**src/rtl/mod_symbol_sequencer_pkg.sv**
```systemverilog
// Shared definitions for the modulator symbol sequencer: symbol codes for the
// 4:1 modulator mux, FSM state type and counter sizing helper.
package mod_pkg;

    localparam int SEL_W = 2;

    // Symbol codes select mux inputs in0..in3
    localparam logic [SEL_W-1:0] SYM_0 = 2'd0;
    localparam logic [SEL_W-1:0] SYM_1 = 2'd1;
    localparam logic [SEL_W-1:0] SYM_2 = 2'd2;
    localparam logic [SEL_W-1:0] SYM_3 = 2'd3;

    typedef enum logic {
        IDLE,
        SHIFT
    } state_t;

    // Counter width for a modulus n; a 1-bit counter is kept even when n==1
    function automatic int unsigned cnt_width(input int unsigned n);
        return (n > 1) ? $clog2(n) : 1;
    endfunction

endpackage

```
**src/rtl/mod_symbol_sequencer_timer.sv**
```systemverilog
// Symbol hold prescaler: counts SYM_DIV clocks per symbol and flags the
// final clock of each symbol period.
module mod_symbol_timer
    import mod_pkg::*;
#(
    parameter int unsigned SYM_DIV = 4
) (
    input  logic clk,
    input  logic rst,
    input  logic i_restart,
    input  logic i_run,
    output logic o_last
);

    localparam int unsigned          DIV_W    = cnt_width(SYM_DIV);
    localparam logic [DIV_W-1:0]     DIV_LAST = DIV_W'(SYM_DIV - 1);

    logic [DIV_W-1:0] r_div_cnt;

    always_ff @(posedge clk or posedge rst) begin
        if (rst) begin
            r_div_cnt <= '0;
        end else if (i_restart || (i_run && o_last)) begin
            r_div_cnt <= '0;
        end else if (i_run) begin
            r_div_cnt <= r_div_cnt + 1'b1;
        end
    end

    assign o_last = (r_div_cnt == DIV_LAST);

endmodule

```
**src/rtl/mod_symbol_sequencer.sv**
```systemverilog
// Serializes handshaked data words into 2-bit symbols, MSB pair first, each held
// SYM_DIV clocks on the modulator mux select; parks on IDLE_SEL between words.
module mod_symbol_sequencer
    import mod_pkg::*;
#(
    parameter int unsigned       DATA_W   = 8,
    parameter int unsigned       SYM_DIV  = 4,
    parameter logic [SEL_W-1:0]  IDLE_SEL = SYM_0
) (
    input  logic              clk,
    input  logic              rst,
    input  logic [DATA_W-1:0] in_data,
    input  logic              in_valid,
    output logic              in_ready,
    output logic [SEL_W-1:0]  sel,
    output logic              sym_strobe,
    output logic              busy,
    output logic              done
);

    localparam int unsigned      N        = DATA_W / 2;
    localparam int unsigned      IDX_W    = cnt_width(N);
    localparam logic [IDX_W-1:0] IDX_LAST = IDX_W'(N - 1);

    state_t             r_state;
    logic [DATA_W-1:0]  r_shift;
    logic [IDX_W-1:0]   r_sym_idx;
    logic [SEL_W-1:0]   r_sel;
    logic               r_strobe;
    logic               r_busy;
    logic               r_done;

    state_t             w_state_nxt;
    logic [DATA_W-1:0]  w_shift_nxt;
    logic [DATA_W-1:0]  w_shift_adv;
    logic [IDX_W-1:0]   w_idx_nxt;
    logic [SEL_W-1:0]   w_sel_nxt;
    logic               w_strobe_nxt;
    logic               w_busy_nxt;
    logic               w_done_nxt;

    logic               w_last;
    logic               w_word_end;
    logic               w_accept;

    mod_symbol_timer #(
        .SYM_DIV (SYM_DIV)
    ) u_timer (
        .clk       (clk),
        .rst       (rst),
        .i_restart (w_accept),
        .i_run     (r_state == SHIFT),
        .o_last    (w_last)
    );

    assign w_word_end  = (r_state == SHIFT) && w_last && (r_sym_idx == IDX_LAST);
    assign in_ready    = !rst && ((r_state == IDLE) || w_word_end);
    assign w_accept    = in_valid && in_ready;
    assign w_shift_adv = r_shift << SEL_W;

    // in_ready is only high in IDLE or on the last clock of a word, so any
    // accept is a fresh load regardless of state (covers the gapless reload).
    always_comb begin
        w_state_nxt  = r_state;
        w_shift_nxt  = r_shift;
        w_idx_nxt    = r_sym_idx;
        w_sel_nxt    = r_sel;
        w_strobe_nxt = 1'b0;
        w_busy_nxt   = r_busy;
        w_done_nxt   = 1'b0;

        if (w_accept) begin
            w_state_nxt  = SHIFT;
            w_shift_nxt  = in_data;
            w_idx_nxt    = '0;
            w_sel_nxt    = in_data[DATA_W-1 -: SEL_W];
            w_strobe_nxt = 1'b1;
            w_busy_nxt   = 1'b1;
        end else begin
            case (r_state)
                IDLE: begin
                    w_sel_nxt  = IDLE_SEL;
                    w_busy_nxt = 1'b0;
                end
                SHIFT: begin
                    if (w_last) begin
                        if (r_sym_idx == IDX_LAST) begin
                            w_state_nxt = IDLE;
                            w_shift_nxt = '0;
                            w_idx_nxt   = '0;
                            w_sel_nxt   = IDLE_SEL;
                            w_busy_nxt  = 1'b0;
                            w_done_nxt  = 1'b1;
                        end else begin
                            w_shift_nxt  = w_shift_adv;
                            w_idx_nxt    = r_sym_idx + 1'b1;
                            w_sel_nxt    = w_shift_adv[DATA_W-1 -: SEL_W];
                            w_strobe_nxt = 1'b1;
                        end
                    end
                end
                default: begin
                    w_state_nxt = IDLE;
                    w_sel_nxt   = IDLE_SEL;
                    w_busy_nxt  = 1'b0;
                end
            endcase
        end
    end

    always_ff @(posedge clk or posedge rst) begin
        if (rst) begin
            r_state   <= IDLE;
            r_shift   <= '0;
            r_sym_idx <= '0;
            r_sel     <= IDLE_SEL;
            r_strobe  <= 1'b0;
            r_busy    <= 1'b0;
            r_done    <= 1'b0;
        end else begin
            r_state   <= w_state_nxt;
            r_shift   <= w_shift_nxt;
            r_sym_idx <= w_idx_nxt;
            r_sel     <= w_sel_nxt;
            r_strobe  <= w_strobe_nxt;
            r_busy    <= w_busy_nxt;
            r_done    <= w_done_nxt;
        end
    end

    assign sel        = r_sel;
    assign sym_strobe = r_strobe;
    assign busy       = r_busy;
    assign done       = r_done;

endmodule

```
**config.mk**
```make
export PLATFORM = ihp-sg13g2
export DESIGN_NAME = mod_symbol_sequencer
export DESIGN_NICKNAME = d
export VERILOG_FILES = /design/src/rtl/mod_symbol_sequencer_pkg.sv /design/src/rtl/mod_symbol_sequencer_timer.sv /design/src/rtl/mod_symbol_sequencer.sv
export SDC_FILE = /design/constraint.sdc
export NUM_CORES = 1
export LEC_CHECK = 0
export ABC_CLOCK_PERIOD_IN_PS = 1760
export BUFFER_PORTS_ARGS = -buffer_cell sg13g2_buf_2
export CAP_MARGIN = 30
export CELL_PAD_IN_SITES_DETAIL_PLACEMENT = 0
export CELL_PAD_IN_SITES_GLOBAL_PLACEMENT = 1
export CORE_AREA = 30 30 93 96
export DETAILED_ROUTE_END_ITERATION = 10
export DIE_AREA = 0 0 123 126
export GPL_ROUTABILITY_DRIVEN = 0
export PLACE_DENSITY_LB_ADDON = 0.1
export SLEW_MARGIN = 25
export SYNTH_ARGS = -nofsm -noshare
export SYNTH_HDL_FRONTEND = slang
export SYNTH_HIERARCHICAL = 1
export SYNTH_SLANG_ARGS = --single-unit
```
**constraint.sdc**
```tcl
create_clock -name clk -period 1.76 [get_ports clk]
set_input_delay 0.352 -clock clk [delete_from_list [all_inputs] [get_ports clk]]
set_output_delay 0.352 -clock clk [all_outputs]
set_load 0.02 [all_outputs]
```
* After elaboration in Yosys (flattened, before gate mapping) *
Cells that the tools add are included.

storage, ports and cells
  register bits after elaboration = 16
  input bits = 11
  output and inout port bits = 6
  word-level logic and storage cells = 56

cells by class
  add/subtract/negate cells = 2
  equality and inequality tests = 4
  mux-type cells = 29
  bitwise operators = 1
  reduce and logical (&&, ||, !) cells = 12

operator list
  kind                 count
  $mux 6               4
  $mux 2               9
  $mux 1               14
  $ne 3x1->1 const B   2
  $reduce_bool 2->1    3
  $add 2x1->2 const B  2
  $eq 2x2->1 const B   2
  $logic_and 1x1->1    4
  $pmux 2 s2           1
  $reduce_and 2->1     2
  $logic_or 1x1->1     2
  $pmux 1 s2           1
  $logic_not 1->1      1
  $not 1->1            1

* Longest topological paths before layout *
Gate-level depths: netlist of run 1.

  word-level depth = 8
  mapped depth = 6
  depth with buffers taken out = 5

* Modules after synthesis *
Netlist of run 1, hierarchy kept.

by module, submodules not included
  module                times used  cells an instance  area an instance (µm²)  sequential area each (µm²)
  mod_symbol_sequencer  1           65                 1152.0                  685.8
  mod_symbol_timer      1           10                 179.6                   98.0

* Least setup slack after synthesis of run 1 *
OpenSTA, ideal clock, no wires.

  path kind = register to output
  start = register u_timer.r_div_cnt[0]
  end = output port in_ready
  arrival = 0.760 ns
  required time = 1.408 ns
  slack = 0.648 ns
  cell stages (with the launch flop) = 5
  path buffers = 0
  path through = dfrbpq_1 -> and2_1 -> nand3_1 -> and2_1 -> nor2_1

between the ends
  word-level cells in the longest chain between the ends = 5

ends and longest elaborated chain
  item                            line                              text
  from (decl)                     mod_symbol_sequencer_timer.sv:18  logic [DIV_W-1:0] r_div_cnt;
  from (signal assigned)          mod_symbol_sequencer_timer.sv:26  r_div_cnt <= r_div_cnt + 1'b1;
  $eq 2x2->1                      mod_symbol_sequencer_timer.sv:30  assign o_last = (r_div_cnt == DIV_LAST);
  named net w_last                mod_symbol_sequencer.sv:42        logic w_last;
  $logic_and 1x1->1 (2 in a row)  mod_symbol_sequencer.sv:56        assign w_word_end = (r_state == SHIFT) && w_last && (r_sym_idx == IDX_LAST);
  $logic_or 1x1->1                mod_symbol_sequencer.sv:57        assign in_ready = !rst && ((r_state == IDLE) || w_word_end);
  $logic_and 1x1->1               mod_symbol_sequencer.sv:57
  to (decl)                       mod_symbol_sequencer.sv:14        output logic in_ready,

The timed path passes the listed nets, and every way through them passes these cells.

* Final worst setup path of run 1 *
Ends and elaborated chain as after synthesis.

==> results of run 1 <==
## layout make-up
| cell class | count | area share [%] |
|---|---|---|
| flip-flops and latches | 16 | 51.31 |
| multi-input cells | 54 | 32.90 |
| clock buffers | 5 | 2.969 |
| repair buffers | 20 | 11.40 |
| inverters | 4 | 1.425 |
## cell families after synthesis
kind of cell | after synthesis | synth area share [%]
muxes | 1 | 1.363
AOI/OAI and AO/OA | 12 | 9.257
xor gates and xnor gates | 3 | 3.270
and+or+nand+nor | 38 | 23.84
DFF | 16 | 58.86
buffers and inverters | 5 | 3.406
## worst max-delay path, delay by kind of cell, from the launching register on
family	cells	cell delay, ps
simple gates	4	540
buf+inv	1	110
flops	1	220
## registers in the layout (all words and copies together) (netlist names)
register and count:
busy 1, u_timer/r_div_cnt 2, sel 2, r_shift 6, done 1, sym_strobe 1
r_state 1, r_sym_idx 2
## metal layers
metal   track usage (%)  wire length, um
Metal5                0                0
Metal4                0                0
Metal2            5.408             1277
Metal3            4.367             1191
## stage by stage
stage,instances,area (um^2)
CTS,99,1528
finish,99,1528
floorplan,75,1332
detailed placement,94,1482
global placement,94,1482
global route,99,1528
## report_power, final
| group | internal, mW | switching, mW | total (mW) |
|---|---|---|---|
| sequential | 0.703 | 0.0655 | 0.768 |
| clock | 0.0561 | 0.0777 | 0.134 |
| combinational | 0.166 | 0.193 | 0.359 |
## final timing paths
check,from,end,slack (ps)
max reg2reg,u_timer/r_div_cnt[0]$_DFFE_PP0P_,r_shift[4]$_DFFE_PP0P_,570
min in group asynchronous,rst,u_timer/r_div_cnt[1]$_DFFE_PP0P_,420
min reg2reg,r_shift[1]$_DFFE_PP0P_,r_shift[1]$_DFFE_PP0P_,300
max,u_timer/r_div_cnt[0]$_DFFE_PP0P_,in_ready,360
min,r_shift[1]$_DFFE_PP0P_,r_shift[1]$_DFFE_PP0P_,300
max in group asynchronous,rst,r_shift[5]$_DFFE_PP0P_,930
## cell usage in the layout (no fill, tap or decap)
cell	n
dfrbpq_1	16
nand2_2	2
a22oi_1	3
nor3_1	7
nand2_1	13
nor2b_1	3
a21o_1	1
nor2_1	5
mux2_1	1
xor2_1	2
a21oi_2	1
buf_2	21
o21ai_1	5
xnor2_1	1
a21oi_1	2
and2_1	2
nand2b_1	1
or2_2	1
inv_1	4
buf_1	4
nand3_1	4
==> reports/metrics.yaml, run 1 <==
design_power_total_mw: 1.261
clk_path_buf_depth: 2
yosysWarnings: 4
syn-num-nets: 86
critical_path.max_fanout: 6
end_kind: "output pin"
diodes: 0
ys_seq_elements: 16
cp_common_cell: "and2_1"
crit_path_start_kind: "flip-flop"
crit_required_ps: 1410
tightest_slew_ps: 215.4
post-route-util_pct: 38.10
avgSynthCellArea_um2: 17.76
synthTopCellsByCount: "16 x dfrbpq_1, 13 x nand2_1, 7 x nor3_1"
syn_area_um2: 1332
path_clk_slew_ps: 50
fin_setup_tns_ps: 0
yosysTopAreaCell: "dfrbpq_1"
yosys.cell_types.count: 20
rsz0062_at_grt: "no"
htree_levels: 2
p_per_area_nw_per_um2: 825.3
register_area_um2: 783.8
ir_drop_mv: 4.719
clock-sinks: 16
drv_fanout: 0
cts_tree: "done"
grtUsageTotal_pct: 2.416
cts_setup_buffers: 0
ctsRootBufferMaster: "buf_2"
cts-resized-gates: 0
post-dp-hpwl_mm: 1.953
syn_inst: 75
ff2ff_path_depth: 6
cts.hold.buffers_added: 0
grt_pass1_wl_mm: 3.880
final.setup.worst_slack_ps: 359.7
drive_gt1_share_pct: 25.25
first_pass_iters: 4
slew_violations: 0
drcViolationCount: 0
die_y_um: 126
wl_mm: 2.469
yosysMostFrequentCell: "dfrbpq_1"
gr-total-overflow: 0
p_leak_nw: 160.2
avgViaCountPerCell: 5.606
ant_nets: 0
worstPathArrival_ps: 1050
drt-wirelength-per-cell_um: 24.94
taps: 0
clock_latency_ps: 190
synth_top_area_share_pct: 58.86
area_delta_synth_final_pct: 14.71
setup_viol: 0
ys_seq_area_share_pct: 58.86
hp-class: "reg2reg"
crit_chain: "and2_1 -> nand3_1 -> and2_1 -> nor2_1 -> buf_2"
hold_viol_final: 0
die_x_um: 123
skew_ps: 4.010
dr_total_vias: 555
period_needed_ps: 1400
fmax_mhz: 714.1
num_rows: 17
nNetsFinal: 112
grt_pass1_vias: 620
slew_headroom_pct: 91.41
holdWs_ps: 297.9
place_ws_ps: 560.1
dieArea_um2: 15500
core_um2: 4010
synth_flop_cell: "dfrbpq_1"
maxCapViolations: 0
grt_max_degree: 9
start_util_pct: 33.21
io_buffers: 16
yosys-top-cells-area: "dfrbpq_1 59%, nand2_1 7.1%, nor3_1 4.8%"
max_stage_delay_ps: 220
drt_first_iter_violations: 16
outcome: "completed"
critPathSlowestCell: "dfrbpq_1"
crit_type: "reg2out"
fillers: 264
multi_input_area_um2: 502.6
pin_count: 17
cts_buffers: 5
period_share_pct: 79.56
antenna_found_initial: 0
min_path_cells: 2
(Power assumes the default switching activity.)
==> run 2: changes to the inputs <==
--- a/config.mk
+++ b/config.mk
@@ -5,7 +5,7 @@
 export SDC_FILE = /design/constraint.sdc
 export NUM_CORES = 1
 export LEC_CHECK = 0
-export ABC_CLOCK_PERIOD_IN_PS = 1760
+export ABC_CLOCK_PERIOD_IN_PS = 1190
 export BUFFER_PORTS_ARGS = -buffer_cell sg13g2_buf_2
 export CAP_MARGIN = 30
 export CELL_PAD_IN_SITES_DETAIL_PLACEMENT = 0
==> constraint.sdc (replaced) <==
create_clock -name clk -period 1.19 [get_ports clk]
set_input_delay 0.238 -clock clk [delete_from_list [all_inputs] [get_ports clk]]
set_output_delay 0.238 -clock clk [all_outputs]
set_load 0.02 [all_outputs]
==> run 2 against run 1 <==
  * Sequential share of layout area shrank 1.0 points
  * Worst hold slack lost 85 ps
  * Global-route usage is essentially flat
==> reports/metrics.yaml, run 2 (synthesis results as in run 1) <==
outcome: "completed"
critPathSlowestCell: "dfrbpq_2"
path_buf_inv: 1
drt-wirelength-per-cell_um: 24.77
ir_drop_mv: 5.424
top_register: "r_shift"
worstPathArrival_ps: 850
ant_nets: 0
tightest_slew_ps: 211.3
htree_levels: 2
power.switching_mw: 0.5019
holdWs_ps: 212.7
swShare_pct: 26.54
grt_pass1_wl_mm: 3.924
critPathLaunch: "u_timer/r_div_cnt[0]$_DFFE_PP0P_"
maxCapViolations: 0
rrSetupSlack_ps: 140
drive_gt1_share_pct: 29.70
multi_input_area_um2: 504.4
io_buffers: 16
area_delta_synth_final_pct: 17.58
path_depth: 5
layout_common_cells: "22 x buf_2, 14 x dfrbpq_1, 13 x nand2_1"
clock_latency_ps: 180
num_rows: 17
slew_violations: 0
fmax_mhz: 915.6
drt_first_iter_violations: 29
end_kind: "output pin"
pin_count: 17
r2r-start: "u_timer/r_div_cnt[0]$_DFFE_PP0P_"
fillers: 277
crit_required_ps: 950
crit_path_start_kind: "flip-flop"
pwr-share-clk_pct: 10.3
hp-class: "in2reg"
ff2ff_path_depth: 7
clock-sinks: 16
crit_chain: "and2_1 -> nand3_1 -> and2_2 -> nor2_1 -> buf_2"
r2r_end: "r_shift[3]$_DFFE_PP0P_"
p_per_area_nw_per_um2: 1208
metal4_length_um: 20
hold_viol_final: 0
skew_ps: 5.475
cts_buffers: 5
top_layer: "Metal4"
period_needed_ps: 1092
antenna_found_initial: 0
avgViaCountPerCell: 5.673
cts.hold.buffers_added: 0
setup_viol: 0
critical_path.max_fanout: 4
drv_fanout: 0
clk_path_buf_depth: 2
die_x_um: 123
fin_setup_tns_ps: 0
nNetsFinal: 114
wl_mm: 2.502
drcViolationCount: 0
drt-metal2-wl_mm: 1.254
final_common_cell: "buf_2"
crit_type: "reg2out"
comb_power_share_pct: 29.1
dieArea_um2: 15500
ctsRootBufferMaster: "buf_2"
p_leak_nw: 154.5
taps: 0
post-dp-hpwl_mm: 1.965
grt_pass1_vias: 645
period_share_pct: 91.78
core_um2: 4010
crit_family: "simple AND/OR/NAND/NOR gates"
diodes: 0
grtUsageTotal_pct: 2.429
p_int_mw: 1.389
gr-total-overflow: 0
rsz0062_at_grt: "no"
slew_headroom_pct: 91.57
first_pass_iters: 4
cts_tree: "done"
die_y_um: 126
crit_end: "in_ready"
p_seq_share_pct: 60.6
max_stage_delay_ps: 210
start_util_pct: 33.21
grt_max_degree: 9
dr_total_vias: 573
register_area_um2: 787.5
largest_reg_flops: 6
routed-wl-metal3_mm: 1.228
path_clk_slew_ps: 50
==> run 2: cell count changes in the layout (fill, tap and decap cells not counted), sizes merged <==
cell,previous run,this run
buf,25,27
==> run 2: final cells by class <==
| class | instances | share of cell area (%) |
|---|---|---|
| clock buffer | 5 | 2.897 |
| inverter | 4 | 1.390 |
| timing repair buffer | 22 | 13.21 |
| sequential | 16 | 50.29 |
| multi-input combinational | 54 | 32.21 |
==> run 2: power groups by stage <==
stage	Sequential (mW)	Combinational (mW)	Clock [mW]
floorplan	1.16	0.361	0
global placement	1.15	0.558	0
detailed placement	1.15	0.551	0
CTS	1.14	0.562	0.201
global route	1.16	0.629	0.219
finish	1.15	0.551	0.195
==> run 2: how the worst min path moves through the flow <==
stage                            from                      to  slack [ps]  cells past startpoint
2_1_floorplan  r_shift[0]$_DFFE_PP0P_  r_shift[0]$_DFFE_PP0P_         270                      2
3_3_place_gp   r_shift[1]$_DFFE_PP0P_  r_shift[1]$_DFFE_PP0P_         290                      2
3_5_place_dp   r_shift[3]$_DFFE_PP0P_  r_shift[5]$_DFFE_PP0P_         290                      2
4_1_cts                    in_data[0]  r_shift[0]$_DFFE_PP0P_         210                      3
5_1_grt                    in_data[4]  r_shift[4]$_DFFE_PP0P_         200                      3
6_report                   in_data[1]  r_shift[1]$_DFFE_PP0P_         210                      3
==> run 2: tightest hold or removal path: cells and delay by family <==
kind	cells	cell delay, ps
AOI/OAI and AO/OA	1	40
buffers and inverters	1	60
and+or+nand+nor	1	30
==> run 2: routing by layer <==
| metal | vias up | GRT usage, % |
|---|---|---|
| Metal3 | 4 | 4.390 |
| Metal1 | 316 | - |
| Metal5 | - | 0 |
| Metal2 | 253 | 5.438 |
| Metal4 | 0 | 0 |
==> run 2: through the flow <==
step,cell area (um^2),setup slack (ps),instances,utilization (%),total power [mW]
after floorplan,1332,166.4,75,-,1.523
after global placement,1506,180.3,95,37.56,1.710
after detailed placement,1506,135.3,95,37.56,1.703
after CTS,1560,55.15,101,38.91,1.904
after global routing,1566,7.809,101,39.05,2.011
final,1566,97.86,101,39.05,1.891
==> run 2: repair_timing <==
action	CTS	global route
setup endpoints to repair	1	7
pin swaps	0	0
resized for setup	1	3
setup buffers	1	0
cloned	0	0
==> run 3: changes to the inputs <==
--- a/config.mk
+++ b/config.mk
@@ -6,13 +6,14 @@
 export NUM_CORES = 1
 export LEC_CHECK = 0
 export ABC_CLOCK_PERIOD_IN_PS = 1190
-export BUFFER_PORTS_ARGS = -buffer_cell sg13g2_buf_2
 export CAP_MARGIN = 30
 export CELL_PAD_IN_SITES_DETAIL_PLACEMENT = 0
 export CELL_PAD_IN_SITES_GLOBAL_PLACEMENT = 1
 export CORE_AREA = 30 30 93 96
+export CTS_CLUSTER_SIZE = 6
 export DETAILED_ROUTE_END_ITERATION = 10
 export DIE_AREA = 0 0 123 126
+export DONT_BUFFER_PORTS = 1
 export GPL_ROUTABILITY_DRIVEN = 0
 export PLACE_DENSITY_LB_ADDON = 0.1
 export SLEW_MARGIN = 25
==> run 3 against run 2 <==
  * Sequential share of layout area is 4.4 points higher
  * Critical path type unchanged
  * Clock power is 2% higher
  * Via count is 12% lower
  * Final cell count is 13% lower
  * Clock-buffer cell count stayed put
  * Die area stayed put
  * Worst hold slack worse by 66 ps
==> reports/metrics.yaml, run 3 (synthesis results as in run 1) <==
tightest_slew_ps: 181.8
largest_reg_flops: 6
place_ws_ps: 139.5
post-dp-hpwl_mm: 1.885
clock-sinks: 16
pwr-share-clk_pct: 10.7
hp-class: "in2reg"
skew_ps: 6.901
fin_setup_tns_ps: 0
diodes: 0
drive_gt1_share_pct: 18.18
multi_input_area_um2: 508.0
taps: 0
wl_mm: 2.418
area_delta_synth_final_pct: 8.038
end_kind: "output pin"
critPathLaunch: "u_timer/r_div_cnt[0]$_DFFE_PP0P_"
outcome: "completed"
grt_pass1_vias: 561
crit_type: "reg2out"
path_clk_slew_ps: 50
io_buffers: 0
p_leak_nw: 165.2
gr-total-overflow: 0
layout_common_cells: "14 x dfrbpq_1, 13 x nand2_1, 7 x nor3_1, 7 x buf_2, 6 x buf_1"
slew_violations: 0
die_x_um: 123
avgViaCountPerCell: 5.727
path_depth: 4
p_int_mw: 1.365
crit_required_ps: 950
design_power_total_mw: 1.855
drcViolationCount: 0
holdWs_ps: 147.0
crit_end: "in_ready"
fillers: 265
register_area_um2: 787.5
ctsRootBufferMaster: "buf_2"
swShare_pct: 26.42
max_stage_delay_ps: 200
dpl.cell_count: 79
ff2ff_path_depth: 7
htree_levels: 2
layout.cells.non_filler: 88
cts.hold.buffers_added: 0
ant_nets: 0
p_seq_share_pct: 63.9
comb_power_share_pct: 25.4
worstPathArrival_ps: 870
dr_total_vias: 504
drt_first_iter_violations: 26
fmax_mhz: 904.4
p_per_area_nw_per_um2: 1290
cts_buffers: 5
maxCapViolations: 0
ir_drop_mv: 6.757
period_needed_ps: 1106
final.setup.worst_slack_ps: 84.30
setup_viol: 0
period_share_pct: 92.92
drt-wirelength-per-cell_um: 27.48
path_buf_inv: 0
first_pass_iters: 2
antenna_found_initial: 0
clk_path_buf_depth: 2
nNetsFinal: 101
start_util_pct: 33.21
power.switching_mw: 0.4901
holdCritStartpoint: "in_data[0]"
final_common_cell: "dfrbpq_1"
cts_tree: "done"
rsz0062_at_grt: "yes"
slew_headroom_pct: 92.75
crit_family: "simple AND/OR/NAND/NOR gates"
top_register: "r_shift"
rrSetupSlack_ps: 110
clock_latency_ps: 190
core_um2: 4010
dieArea_um2: 15500
die_y_um: 126
drv_fanout: 0
r2r-start: "u_timer/r_div_cnt[0]$_DFFE_PP0P_"
grtUsageTotal_pct: 2.365
crit_path_start_kind: "flip-flop"
crit_chain: "and2_1 -> nand3_1 -> and2_2 -> nor2_2"
grt_pass1_wl_mm: 3.751
critPathSlowestCell: "dfrbpq_2"
num_rows: 17
grt_max_degree: 9
hold_viol_final: 0
r2r_end: "r_shift[2]$_DFFE_PP0P_"
pin_count: 17
critical_path.max_fanout: 3
[run 3: changes by cell type in the layout (fill, tap and decap cells not counted)]
| cell | change |
|---|---|
| buf_8 | -1 |
| buf_4 | +1 |
| buf_1 | +2 |
| nor2_2 | +1 |
| nor2_1 | -1 |
| buf_2 | -15 |
[run 3: power groups by stage]
stage	logic [mW]	registers, mW	clock network (mW)
CTS	0.450	1.19	0.208
detailed placement	0.444	1.20	0
global placement	0.443	1.20	0
floorplan	0.361	1.16	0
global route	0.546	1.21	0.228
finish	0.471	1.19	0.199
[run 3: per-layer routing]
metal   vias to the layer above  global-route usage, %  routed length [um]
Metal1                      290                      -                   -
Metal2                      214                  5.348                1231
Metal3                        0                  4.232                1186
Metal4                        0                      0                   0
Metal5                        -                      0                   0
[run 3: worst min-delay path by stage]
stage | cells past startpoint | slack (ps) | end
after detailed placement | 2 | 290 | r_shift[0]$_DFFE_PP0P_
after CTS | 2 | 130 | r_shift[0]$_DFFE_PP0P_
final | 2 | 150 | r_shift[0]$_DFFE_PP0P_
after global routing | 2 | 130 | r_shift[3]$_DFFE_PP0P_
after floorplan | 2 | 270 | r_shift[0]$_DFFE_PP0P_
after global placement | 2 | 290 | r_shift[5]$_DFFE_PP0P_
[run 3: area by class of cell]
type,count,area share (%)
Clock buffer,5,3.153
Multi-Input combinational cell,54,35.31
Inverter,4,1.513
Timing Repair Buffer,9,5.296
Sequential cell,16,54.73
[run 3: worst reg2reg max path, delay by kind of cell (launching register included)]
family,cells,stage delay [ps]
DFF,1,200
buffers and inverters,2,280
AOI/OAI and AO/OA,2,200
and+or+nand+nor,3,270
[run 3: what timing repair did]
item / 4_1_cts / 5_1_grt
endpoints found under the setup margin: 1 / 5
setup buffers: 0 / 4
pin swaps: 0 / 1
resized for setup: 2 / 3
[run 3: per-stage QoR]
stage          util [%]  area [um^2]
6_report          35.88         1439
5_1_grt           35.88         1439
4_1_cts           34.93         1401
3_5_place_dp      33.67         1350
3_3_place_gp      33.67         1350
2_1_floorplan         -         1332
